==> config.mk <==
export PLATFORM = asap7
export DESIGN_NAME = sram_port_arbiter
export DESIGN_NICKNAME = d
export VERILOG_FILES = /design/src/rtl/sram_port_arbiter_pkg.sv /design/src/rtl/sram_port_arbiter_rr_arb2.sv /design/src/rtl/sram_port_arbiter.sv
export SDC_FILE = /design/constraint.sdc
export NUM_CORES = 1
export LEC_CHECK = 0
export ABC_AREA = 1
export BUFFER_PORTS_ARGS = -buffer_cell BUFx2_ASAP7_75t_R
export CAP_MARGIN = 10
export CORE_MARGIN = 1.2
export CORE_UTILIZATION = 49
export CORNER = BC
export CTS_BUF_LIST = BUFx8_ASAP7_75t_R BUFx16f_ASAP7_75t_R
export DETAILED_ROUTE_END_ITERATION = 8
export GPL_TIMING_DRIVEN = 1
export PLACE_DENSITY = 0.79
export RECOVER_POWER = 25
export SLEW_MARGIN = 40
export SYNTH_ARGS = -nofsm -noshare
export SYNTH_HDL_FRONTEND = slang
export SYNTH_SLANG_ARGS = --single-unit
==> constraint.sdc <==
# times in ps, capacitances in fF
create_clock -name clk -period 380 [get_ports clk]
set_input_delay 0 -clock clk [delete_from_list [all_inputs] [get_ports clk]]
set_output_delay 0 -clock clk [all_outputs]
set_load 5 [all_outputs]
==> src/rtl/sram_port_arbiter_pkg.sv <==
// Shared definitions for the SRAM port arbiter: FSM states, port IDs, response tag layout.
package sram_port_arbiter_pkg;

  typedef enum logic {
    ST_INIT = 1'b0,
    ST_RUN  = 1'b1
  } state_e;

  localparam logic PORT0 = 1'b0;
  localparam logic PORT1 = 1'b1;

  // Tag that follows each SRAM access so its read data can be routed back.
  typedef struct packed {
    logic valid;
    logic is_read;
    logic port_id;
  } tag_t;

endpackage

==> src/rtl/sram_port_arbiter_rr_arb2.sv <==
// Two-way round-robin arbiter; pointer names the preferred port on contention.
module rr_arb2
  import sram_port_arbiter_pkg::*;
(
  input  logic       clk,
  input  logic       rst,
  input  logic [1:0] req,
  output logic [1:0] gnt
);

  logic ptr_q, ptr_d;

  // Grant decode; after any grant the pointer moves to the other port.
  always_comb begin
    gnt   = '0;
    ptr_d = ptr_q;
    case (req)
      2'b01:   gnt = 2'b01;
      2'b10:   gnt = 2'b10;
      2'b11:   gnt = (ptr_q == PORT0) ? 2'b01 : 2'b10;
      default: gnt = '0;
    endcase
    if (gnt[0]) begin
      ptr_d = PORT1;
    end else if (gnt[1]) begin
      ptr_d = PORT0;
    end
  end

  // Pointer register, starts at port 0.
  always_ff @(posedge clk) begin
    if (rst) begin
      ptr_q <= PORT0;
    end else begin
      ptr_q <= ptr_d;
    end
  end

endmodule

==> src/rtl/sram_port_arbiter.sv <==
// Shares one single-port SRAM between two requesters with round-robin arbitration,
// registered SRAM drive, optional post-reset array clear and per-port read return.
module sram_port_arbiter
  import sram_port_arbiter_pkg::*;
#(
  parameter int ADDR_W     = 5,
  parameter int DATA_W     = 32,
  parameter int INIT_CLEAR = 1
) (
  input  logic              clk,
  input  logic              rst,
  input  logic              p0_valid,
  output logic              p0_ready,
  input  logic              p0_we,
  input  logic [ADDR_W-1:0] p0_addr,
  input  logic [DATA_W-1:0] p0_wdata,
  output logic              p0_rvalid,
  output logic [DATA_W-1:0] p0_rdata,
  input  logic              p1_valid,
  output logic              p1_ready,
  input  logic              p1_we,
  input  logic [ADDR_W-1:0] p1_addr,
  input  logic [DATA_W-1:0] p1_wdata,
  output logic              p1_rvalid,
  output logic [DATA_W-1:0] p1_rdata,
  output logic              init_done,
  output logic              csb_n,
  output logic              we_n,
  output logic [ADDR_W-1:0] addr,
  output logic [DATA_W-1:0] sram_data_in,
  input  logic [DATA_W-1:0] sram_data_out
);

  localparam state_e            RST_STATE = (INIT_CLEAR != 0) ? ST_INIT : ST_RUN;
  localparam logic [ADDR_W:0]   DEPTH     = {1'b1, {ADDR_W{1'b0}}};

  state_e              state_q, state_d;
  logic [ADDR_W:0]     cnt_q, cnt_d;
  logic                init_done_q, init_done_d;

  logic [1:0]          req, gnt;
  logic                acc, sel_we;
  logic [ADDR_W-1:0]   sel_addr;
  logic [DATA_W-1:0]   sel_wdata;

  logic                csb_n_q, csb_n_d, we_n_q, we_n_d;
  logic [ADDR_W-1:0]   addr_q, addr_d;
  logic [DATA_W-1:0]   din_q, din_d;
  tag_t                tag1_q, tag1_d, tag2_q;

  logic                p0_rvalid_q, p0_rvalid_d, p1_rvalid_q, p1_rvalid_d;
  logic [DATA_W-1:0]   p0_rdata_q, p0_rdata_d, p1_rdata_q, p1_rdata_d;

  // INIT walks the counter one past the last word so init_done follows the last clear write
  // by one cycle; init_done is registered so it reads 0 while rst is held.
  always_comb begin
    state_d = state_q;
    cnt_d   = cnt_q;
    case (state_q)
      ST_INIT: begin
        if (cnt_q == DEPTH) begin
          state_d = ST_RUN;
        end else begin
          cnt_d = cnt_q + (ADDR_W+1)'(1);
        end
      end
      ST_RUN:  state_d = ST_RUN;
      default: state_d = RST_STATE;
    endcase
    init_done_d = (state_d == ST_RUN);
  end

  // FSM, init counter and init_done registers.
  always_ff @(posedge clk) begin
    if (rst) begin
      state_q     <= RST_STATE;
      cnt_q       <= '0;
      init_done_q <= 1'b0;
    end else begin
      state_q     <= state_d;
      cnt_q       <= cnt_d;
      init_done_q <= init_done_d;
    end
  end

  assign req = {p1_valid, p0_valid} & {2{init_done_q}};

  rr_arb2 u_arb (
    .clk (clk),
    .rst (rst),
    .req (req),
    .gnt (gnt)
  );

  assign p0_ready  = gnt[0];
  assign p1_ready  = gnt[1];
  assign acc       = |gnt;
  assign sel_we    = gnt[1] ? p1_we    : p0_we;
  assign sel_addr  = gnt[1] ? p1_addr  : p0_addr;
  assign sel_wdata = gnt[1] ? p1_wdata : p0_wdata;

  // Next SRAM drive: clear writes during INIT, granted access in RUN, else deselect and hold bus.
  always_comb begin
    csb_n_d = 1'b1;
    we_n_d  = 1'b1;
    addr_d  = addr_q;
    din_d   = din_q;
    tag1_d  = '0;
    if (state_q == ST_INIT && cnt_q != DEPTH) begin
      csb_n_d = 1'b0;
      we_n_d  = 1'b0;
      addr_d  = cnt_q[ADDR_W-1:0];
      din_d   = '0;
    end else if (acc) begin
      csb_n_d = 1'b0;
      we_n_d  = ~sel_we;
      addr_d  = sel_addr;
      din_d   = sel_wdata;
    end
    tag1_d.valid   = acc;
    tag1_d.is_read = acc & ~sel_we;
    tag1_d.port_id = gnt[1] ? PORT1 : PORT0;
  end

  // Response routing from the second tag stage; rdata holds between pulses.
  always_comb begin
    p0_rvalid_d = 1'b0;
    p1_rvalid_d = 1'b0;
    p0_rdata_d  = p0_rdata_q;
    p1_rdata_d  = p1_rdata_q;
    if (tag2_q.valid && tag2_q.is_read) begin
      if (tag2_q.port_id == PORT1) begin
        p1_rvalid_d = 1'b1;
        p1_rdata_d  = sram_data_out;
      end else begin
        p0_rvalid_d = 1'b1;
        p0_rdata_d  = sram_data_out;
      end
    end
  end

  // SRAM drive, tag pipe and response registers; reset drops any in-flight read.
  always_ff @(posedge clk) begin
    if (rst) begin
      csb_n_q     <= 1'b1;
      we_n_q      <= 1'b1;
      addr_q      <= '0;
      din_q       <= '0;
      tag1_q      <= '0;
      tag2_q      <= '0;
      p0_rvalid_q <= 1'b0;
      p1_rvalid_q <= 1'b0;
      p0_rdata_q  <= '0;
      p1_rdata_q  <= '0;
    end else begin
      csb_n_q     <= csb_n_d;
      we_n_q      <= we_n_d;
      addr_q      <= addr_d;
      din_q       <= din_d;
      tag1_q      <= tag1_d;
      tag2_q      <= tag1_q;
      p0_rvalid_q <= p0_rvalid_d;
      p1_rvalid_q <= p1_rvalid_d;
      p0_rdata_q  <= p0_rdata_d;
      p1_rdata_q  <= p1_rdata_d;
    end
  end

  assign init_done    = init_done_q;
  assign csb_n        = csb_n_q;
  assign we_n         = we_n_q;
  assign addr         = addr_q;
  assign sram_data_in = din_q;
  assign p0_rvalid    = p0_rvalid_q;
  assign p1_rvalid    = p1_rvalid_q;
  assign p0_rdata     = p0_rdata_q;
  assign p1_rdata     = p1_rdata_q;

endmodule
==> results of run 1 <==
## flip-flops by register name, summed over array words and instances, names as in the netlist
name / flops
we_n: 1
p1_rvalid: 1
csb_n: 1
p0_rdata: 32
tag2_q: 3
addr: 5
init_done: 1
cnt_q: 6
p0_rvalid: 1
u_arb.ptr_q: 1
p1_rdata: 32
sram_data_in: 32
tag1_q: 3
## worst min-delay path, cell delays in order
cell     delay (ps)
BUFx2            10
BUFx2            12
BUFx2            12
BUFx2            13
OA211x2          21
## layer usage
layer	GRT usage [%]	vias up	wire (um)
M5	3.76	0	107
M7	0	-	0
M3	22.8	722	1320
M2	22.5	4286	840
M1	-	3191	-
M6	0	0	0
M4	6.42	115	359
## area by class of cell
class,count,area share (%)
clock buffer,22,5.04
sequential,119,26.4
tap,92,2.04
inverter,122,4.12
clock inverter,8,0.344
timing repair buffer,609,34.6
multi-input combinational,364,27.4
## kinds of logic (layout without fill, tap and decap cells)
| kind of cell | after synthesis | count (layout) |
|---|---|---|
| buf+inv | 164 | 761 |
| simple gates | 206 | 206 |
| compound gates | 158 | 158 |
| flops | 119 | 119 |
## synthesized netlist by cell type
cell type and instances:
DFFHQNx1 119, AO21x1 37, OA21x2 3, BUFx2 32, OR3x1 1, NOR2x1 20, BUFx3 5, BUFx6f 3
INVx2 2, INVx1 119, AOI22x1 1, INVx4 1, NOR2x2 1, NAND2x1 178, OA211x2 66, AOI21x1 45
AOI211x1 1, BUFx4f 2, OAI21x1 5, NAND2x2 1, NAND3x1 4, AND4x1 1
## power by group
group	internal, mW	switching (mW)	total, mW	leakage [nW]
clock network	0.500	0.230	0.730	6.90
registers	0.477	0.00168	0.479	19.6
logic	0.0728	0.0445	0.117	64.5
total	1.05	0.276	1.33	91.0
## per-stage QoR
step | area, um2 | instances | total power [mW] | utilization (%) | setup WS, ps
detailed placement | 96.5 | 925 | 0.544 | 61.5 | 132
global route | 131 | 1336 | 1.35 | 83.7 | 85.8
finish | 131 | 1336 | 1.33 | 83.7 | 92.8
floorplan | 79.4 | 647 | 0.512 | - | 182
global placement | 95.1 | 920 | 0.544 | 60.6 | 137
CTS | 118 | 1151 | 1.29 | 75.1 | 106
## worst paths after layout
| kind | start | slack [ps] | to | cells past startpoint |
|---|---|---|---|---|
| worst max-delay path | init_done$_SDFF_PP0_ | 93 | sram_data_in[21]$_SDFFE_PP0P_ | 8 |
| worst min-delay path | sram_data_out[12] | 1 | p0_rdata[12]$_SDFFE_PP0P_ | 5 |
| worst max register to register | init_done$_SDFF_PP0_ | 93 | sram_data_in[21]$_SDFFE_PP0P_ | 8 |
| worst min register to register | tag1_q[2]$_SDFF_PP0_ | 30 | tag2_q[2]$_SDFF_PP0_ | 1 |
## timing repair
action	4_1_cts	5_1_grt
gates resized for setup	0	0
hold buffers	196	185
hold endpoints to repair	115	51
==> flow_summary.toml, run 1 <==
[cts]
numCtsBuffers = 17
tritoncts = "done"
cts_setup_buffers = 0
clk_path_buf_depth = 2
h-tree-depth = 4
clock-sinks = 119
cts_root_buffer = "BUFx8"
clock_latency_ps = 57
path_clk_slew_ps = 10

[worst_setup_path]
end_kind = "flop"
startpoint_type = "flop"
crit_path_max_fanout = 35
cpPeakStageDelay_ps = 56
crit_type = "flop to flop"
crit_family = "buffers and inverters"
path_cells = "INVx4, OA21x2, INVx2, BUFx6f, AO21x1, BUFx2, AOI21x1, BUFx2"
slowest_stage = "DFFHQNx1"
worstPathArrival_ps = 335
critPathRequiredTime_ps = 428
crit_top_cell = "BUFx2"
path_buf_inv = 5

[synthesis]
synth_area_um2 = 79.4
synth_cell_types = 22
synth_xor_area_share_pct = 0
synth-compound-area-share_pct = 21.9
synth_comb_area_leader = "simple AND/OR/NAND/NOR gates"
ys_warn_count = 1
synth_seq_area_share_pct = 43.7
synthCells = 647
synth-seq-cells = 119
avgSynthCellArea_um2 = 0.123
synthSimpleGateAreaFrac_pct = 23.2
yosysTopAreaCellShare_pct = 43.7
yosysTopAreaCell = "DFFHQNx1"
ys_top_cells_by_area = "DFFHQNx1 (44%), NAND2x1 (20%), OA211x2 (9.7%), AOI21x1 (6.6%), INVx1 (6.6%)"
synth_nets = 759
synthAdderAreaFrac_pct = 0

[routing]
first_pass_iters = 4
ant_nets = 0
first_iter_violations = 183
wl_per_cell_um = 1.96
drc = 0
viasPerCell = 6.22
drt-total-wl_mm = 2.62
vias = 8314

[die]
die_w_um = 15.1
die_y_um = 15.1
core_area_um2 = 157
pin_count = 220
die_area_um2 = 229
start_util_pct = 50.6
rows = 46

[finish]
nNetsFinal = 1345
drive_above_1_share_pct = 57.4
layout_common_cells = "BUFx2 (600), NAND2x1 (176), INVx1 (120)"
diodes = 0
n_fill_cell = 518
seq_area_um2 = 34.7
area_growth_syn_to_layout_pct = 65.4
multi_input_area_um2 = 36.0
final_common_cell = "BUFx2"

[grt]
grt_pass1_vias = 7080
grt_max_degree = 71
track_usage_pct = 11.4
grt_pass1_wl_mm = 3.36
grt_overflow = 0

[sta]
finalMaxSlewViolations = 0
worst_hold_slack_ps = 1.22
period_minus_slack_ps = 287
fmax_mhz = 3480
rsz0062_at_grt = "no"
fin_setup_tns_ps = 0
hold_viol = 0
setup_viol = 0
max-slew-margin-rel_pct = 43.8
worst_pin_slew_ps = 180
skew_ps = 4.39
min_period_over_period_pct = 75.6

[run_status]
status = "finished clean"

[pwr]
power_density_mw_per_mm2 = 10100
leakage_nw = 91.0
ir_drop_mv = 4.41

[placed_design]
gp_congestion = 0.567
hpwl_mm = 1.33
io_buffers = 219

[min_path]
holdCritPathClass = "primary input to flop"

[run]
cap_violations = 0
No activity file was read; power rests on OpenSTA's default activity.
==> run 2: changes to the inputs <==
Settings changed: CORE_UTILIZATION 49 to 46, PLACE_DENSITY 0.79 to 0.78.
Clock period 380 ps to 245 ps, I/O delays scaled along.
==> run 2 against run 1 <==
Compared with the run above:
- the flow now finishes with violations (hold timing, setup timing)
- sequential power grew 55%
- utilization shrank 5.4 points
- first-iteration DRC count shrank 17%
==> flow_summary.toml, run 2 (synthesis results as in run 1) <==
[run_status]
status = "finished, violations left"
violations = "hold timing, setup timing"

[pwr]
ir_drop_mv = 7.12
leakage_nw = 91.2
power_mw = 2.15
power_density_mw_per_mm2 = 16200

[worst_setup_path]
worstPathArrival_ps = 295
crit_path_max_fanout = 34
cp-startpoint = "u_arb.ptr_q$_SDFFE_PP0P_"
startpoint_type = "flop"
reg2reg_slack_ps = -2
end_kind = "flop"
reg2reg_from = "u_arb.ptr_q$_SDFFE_PP0P_"
crit_type = "flop to flop"
ff2ff_path_depth = 10
critPathRequiredTime_ps = 293
worstReg2RegEnd = "sram_data_in[18]$_SDFFE_PP0P_"

[finish]
final_common_cell = "BUFx2"
drive_above_1_share_pct = 57.7
nNetsFinal = 1351
layout_common_cells = "BUFx2 (602), NAND2x1 (177), INVx1 (119)"
fin_cells = 1348
diodes = 0
area_growth_syn_to_layout_pct = 67.0

[routing]
viasPerCell = 6.08
ant_nets = 0
first_iter_violations = 152
drc = 0
vias = 8200
drt-total-wl_mm = 2.50
first_pass_iters = 4
wl_per_cell_um = 1.86

[die]
start_util_pct = 46.9
pin_count = 220
rows = 48
die_area_um2 = 241
die_y_um = 15.5
core_area_um2 = 169
die_w_um = 15.5

[grt]
grt_pass1_vias = 6734
track_usage_pct = 10.4
grt_max_degree = 63
grt_overflow = 0
grt_pass1_wl_mm = 3.29

[placed_design]
gp_congestion = 0.549
hpwl_mm = 1.26
dp.cells = 933
io_buffers = 219

[sta]
hold_viol = 1
max-slew-margin-rel_pct = 51.2
skew_ps = 4.52
fmax_mhz = 4040
finalMaxSlewViolations = 0
worst_pin_slew_ps = 156
worst_hold_slack_ps = -1.32
setup_viol = 3
setup_ws_ps = -2.28
min_period_over_period_pct = 101
period_minus_slack_ps = 247

[cts]
numCtsBuffers = 17
clk_path_buf_depth = 2
h-tree-depth = 4
clock_latency_ps = 58
cts_root_buffer = "BUFx8"
cts_setup_buffers = 0
clock-sinks = 119
path_clk_slew_ps = 10
tritoncts = "done"

[min_path]
hold_end = "cnt_q[5]$_SDFFE_PP0P_"
holdCritPathClass = "primary input to flop"
min_from = "rst"
hold_depth = 5

[run]
cap_violations = 0
==> run 2: cell types whose count changed in the layout (fill, tap and decap cells not counted), moves of 2 or more <==
cell	change
BUFx2	+2
BUFx8	-2
INVx2	-3
INVx3	+2
INVx5	+2
BUFx6f	+9
CKINVDCx5p33	+2
==> run 2: area by class of cell <==
type	count	area [um2]
well taps	96	2.80
fillers	635	36.8
flip-flops and latches	119	34.7
clock inverters	10	1.22
multi-input cells	364	35.9
inverters	122	5.41
repair buffers	615	45.6
clock buffers	22	6.91
==> run 2: how the worst max path moves through the flow <==
stage                                          endpoint  slack (ps)
after CTS                                      p1_ready           5
after global routing      sram_data_in[18]$_SDFFE_PP0P_          -4
final                     sram_data_in[18]$_SDFFE_PP0P_          -2
after floorplan           sram_data_in[23]$_SDFFE_PP0P_          47
after detailed placement  sram_data_in[21]$_SDFFE_PP0P_          45
after global placement    sram_data_in[26]$_SDFFE_PP0P_          48
==> run 2: what timing repair did <==
| action | in CTS | in global routing |
|---|---|---|
| setup endpoints to repair | 0 | 6 |
| gates resized for setup | 0 | 1 |
| hold buffers | 197 | 186 |
| hold endpoints to repair | 117 | 51 |
==> run 2: per-stage QoR <==
| step | worst slack, ps | TNS, ps | hold WS [ps] | utilization (%) | area, um2 |
|---|---|---|---|---|---|
| after global routing | -3.69 | -11.2 | 0.685 | 78.3 | 133 |
| after CTS | 5.27 | 0 | -31.1 | 70.3 | 119 |
| after detailed placement | 45.4 | 0 | 23.5 | 57.0 | 96.5 |
| final | -2.28 | -4.01 | -1.32 | 78.3 | 133 |
| after floorplan | 47.4 | 0 | 11.1 | - | 79.4 |
| after global placement | 47.7 | 0 | 23.5 | 57.0 | 96.5 |
==> run 2: worst max-delay path, cell delays in order, from the launching register on <==
cell,delay (ps)
DFFHQNx1,44
NAND2x1,37
NAND2x2,12
INVx2,15
BUFx6f,26
NAND2x1,12
BUFx2,17
AO21x1,16
BUFx2,15
AOI21x1,8
BUFx2,16
==> run 2: where the power goes <==
part           internal [mW]  switching (mW)
Sequential             0.739         0.00243
Combinational          0.113          0.0674
Clock                  0.825           0.402
==> run 2: metal layers <==
metal,wire length (um),up-vias,GRT usage [%],share of wire (%)
M2,794,4211,21.2,32
M5,95,0,2.75,3.8
M4,361,106,6.51,14
M1,-,3205,-,-
M7,0,-,0,0
M6,0,0,0,0
M3,1250,678,20.6,50
==> run 3: changes to the inputs <==
Settings changed: ABC_AREA 1 to default.
==> run 3 against run 2 <==
Compared with the run above:
- largest cell class unchanged
- sequential share of layout area increased by 2.0 points
- clock skew is 3.2 ps higher
- wire length shrank 3.4%
- the flow finishes with violations (hold timing)
- highest routed layer is now M6
==> flow_summary.toml, run 3 <==
[grt]
grt_max_degree = 52
grt_pass1_wl_mm = 3.45
grt_pass1_vias = 7003
track_usage_pct = 11.0
grt_overflow = 0

[synthesis]
synthCells = 614
async_flop_share_pct = 0
avgSynthCellArea_um2 = 0.126
ys_warn_count = 1
synth_seq_area_share_pct = 44.7
ys_top_cells_by_area = "DFFHQNx1 (45%), OA211x2 (15%), NAND2x1 (11%), INVx1 (6.5%), AND4x1 (4.9%)"
synth_cell_types = 30
ys.flop_type = "DFFHQNx1"
ys_top_cells_by_count = "DFFHQNx1 (119), INVx1 (116), NAND2x1 (100), OA211x2 (100)"
synth-seq-cells = 119
synth_area_um2 = 77.7
synth_nets = 726
yosysTopAreaCell = "DFFHQNx1"
yosysTopAreaCellShare_pct = 44.7
synth.most_common_cell = "DFFHQNx1"

[die]
die_w_um = 15.4
die_y_um = 15.4
rows = 47
core_area_um2 = 164
start_util_pct = 47.4
die_area_um2 = 237
pin_count = 220

[cts]
clock-sinks = 119
clock_latency_ps = 60
numCtsBuffers = 17
cts_root_buffer = "BUFx8"
tritoncts = "done"
path_clk_slew_ps = 9
clk_path_buf_depth = 2
cts_resized = 0
h-tree-depth = 4

[finish]
final_common_cell = "BUFx2"
n_fill_cell = 629
diodes = 0
drive_above_1_share_pct = 60.9
layout_common_cells = "BUFx2 (528), DFFHQNx1 (119), INVx1 (116)"
area_growth_syn_to_layout_pct = 58.6
nNetsFinal = 1236

[pwr]
power_density_mw_per_mm2 = 16900
ir_drop_mv = 6.86
leakage_nw = 80.9

[worst_setup_path]
path_buf_inv = 4
end_kind = "flop"
reg2reg_from = "init_done$_SDFF_PP0_"
path_cells = "INVx8, BUFx3, AND4x1, AO21x1, BUFx2, OA211x2, BUFx2"
crit_path_max_fanout = 31
worstReg2RegEnd = "sram_data_in[13]$_SDFFE_PP0P_"
startpoint_type = "flop"
crit_family = "buffers and inverters"
slowest_stage = "DFFHQNx1"
crit_top_cell = "BUFx2"
worstPathArrival_ps = 273
crit_type = "flop to flop"
critPathRequiredTime_ps = 293
ff2ff_path_depth = 7
cpPeakStageDelay_ps = 64
reg2reg_slack_ps = 20

[sta]
fmax_mhz = 4430
setup_ws_ps = 19.5
period_minus_slack_ps = 225
worst_pin_slew_ps = 87.5
max-slew-margin-rel_pct = 72.7
setup_viol = 0
min_period_over_period_pct = 92.0
hold_viol = 3
finalMaxSlewViolations = 0
rsz0062_at_grt = "no"
skew_ps = 7.68
fin_setup_tns_ps = 0
worst_hold_slack_ps = -0.683

[min_path]
min_from = "sram_data_out[9]"
hold_depth = 5
hold_end = "p1_rdata[9]$_SDFFE_PP0P_"
holdCritPathClass = "primary input to flop"

[routing]
viasPerCell = 6.41
first_iter_violations = 208
first_pass_iters = 4
drt-total-wl_mm = 2.42
vias = 7884
drc = 0
wl_per_cell_um = 1.97
ant_nets = 0

[placed_design]
gp_congestion = 0.553
io_buffers = 219
post-place-ws_ps = 46.3
hpwl_mm = 1.36

[run]
cap_violations = 0

[run_status]
violations = "hold timing"
status = "finished, violations left"
==> run 3: cell count changes after synthesis, sizes merged, moves of 5 or more <==
| cell | previous run | this run |
|---|---|---|
| AND2 | 0 | 6 |
| NOR2 | 21 | 11 |
| AND3 | 0 | 5 |
| AOI21 | 45 | 2 |
| OA211 | 66 | 100 |
| AND4 | 1 | 40 |
| NAND2 | 179 | 100 |
| BUF | 42 | 52 |
==> run 3: worst register-to-register path, delay by kind of cell, from the launching register on <==
kind            cells  stage delay [ps]
buf+inv             4               92
flops               1               64
simple gates        1               27
compound gates      2               33
==> run 3: metrics by stage <==
step	util, %	hold slack, ps	power, mW	std cells	cell area [um2]
2_1_floorplan	-	11.1	0.802	614	77.7
3_3_place_gp	57.0	23.4	0.848	890	93.3
3_5_place_dp	57.0	23.5	0.849	890	93.3
4_1_cts	69.7	-24.4	2.05	1106	114
5_1_grt	75.2	-1.97	2.12	1230	123
6_report	75.2	-0.683	2.08	1230	123
==> run 3: worst max path at each step <==
stage	slack, ps	endpoint	depth (start not counted)	from
after floorplan	71	sram_data_in[10]$_SDFFE_PP0P_	5	cnt_q[2]$_SDFFE_PP0P_
after CTS	32	p1_ready	4	init_done$_SDFF_PP0_
after global placement	48	sram_data_in[11]$_SDFFE_PP0P_	4	init_done$_SDFF_PP0_
after global routing	15	sram_data_in[13]$_SDFFE_PP0P_	7	init_done$_SDFF_PP0_
final	20	sram_data_in[13]$_SDFFE_PP0P_	7	init_done$_SDFF_PP0_
after detailed placement	46	sram_data_in[11]$_SDFFE_PP0P_	4	init_done$_SDFF_PP0_
==> run 3: cell families (layout without fill, tap and decap cells) <==
group                     Yosys count  count (layout)  share of synthesized area (%)
AOI/OAI and AO/OA                 148             148                           21.3
xor gates and xnor gates            2               2                          0.413
and+or+nand+nor                   175             175                           20.9
DFF                               119             119                           44.7
buffers and inverters             170             692                           12.7
==> run 3: metal layers <==
layer  up-vias  GRT usage [%]  wire length [um]
M1        3062              -                 -
M2        4107           21.0               761
M3         602           23.5              1270
M4         111           5.73               300
M5           2           3.30                86
M6           0              0                 1
M7           -              0                 0
==> run 3: cell type report <==
| type | count | area (um2) | area share [%] |
|---|---|---|---|
| Timing Repair Buffer | 543 | 40.0 | 32.5 |
| Sequential cell | 119 | 34.7 | 28.2 |
| Multi-Input combinational cell | 325 | 33.1 | 26.9 |
| Clock buffer | 25 | 7.00 | 5.68 |
| Inverter | 118 | 5.28 | 4.29 |
| Tap cell | 94 | 2.74 | 2.23 |
| Clock inverter | 6 | 0.365 | 0.296 |
==> run 3: where the power goes <==
group          leakage [nW]  internal, mW  switching, mW  total [mW]
registers              19.6         0.740        0.00312       0.743
logic                  54.1         0.110         0.0646       0.175
clock network          7.15         0.812          0.354        1.17
==> run 3: timing repair <==
action / in CTS / in global routing
endpoints found under the hold margin: 111 / 32
setup buffers: 0 / 0
hold buffers: 185 / 124
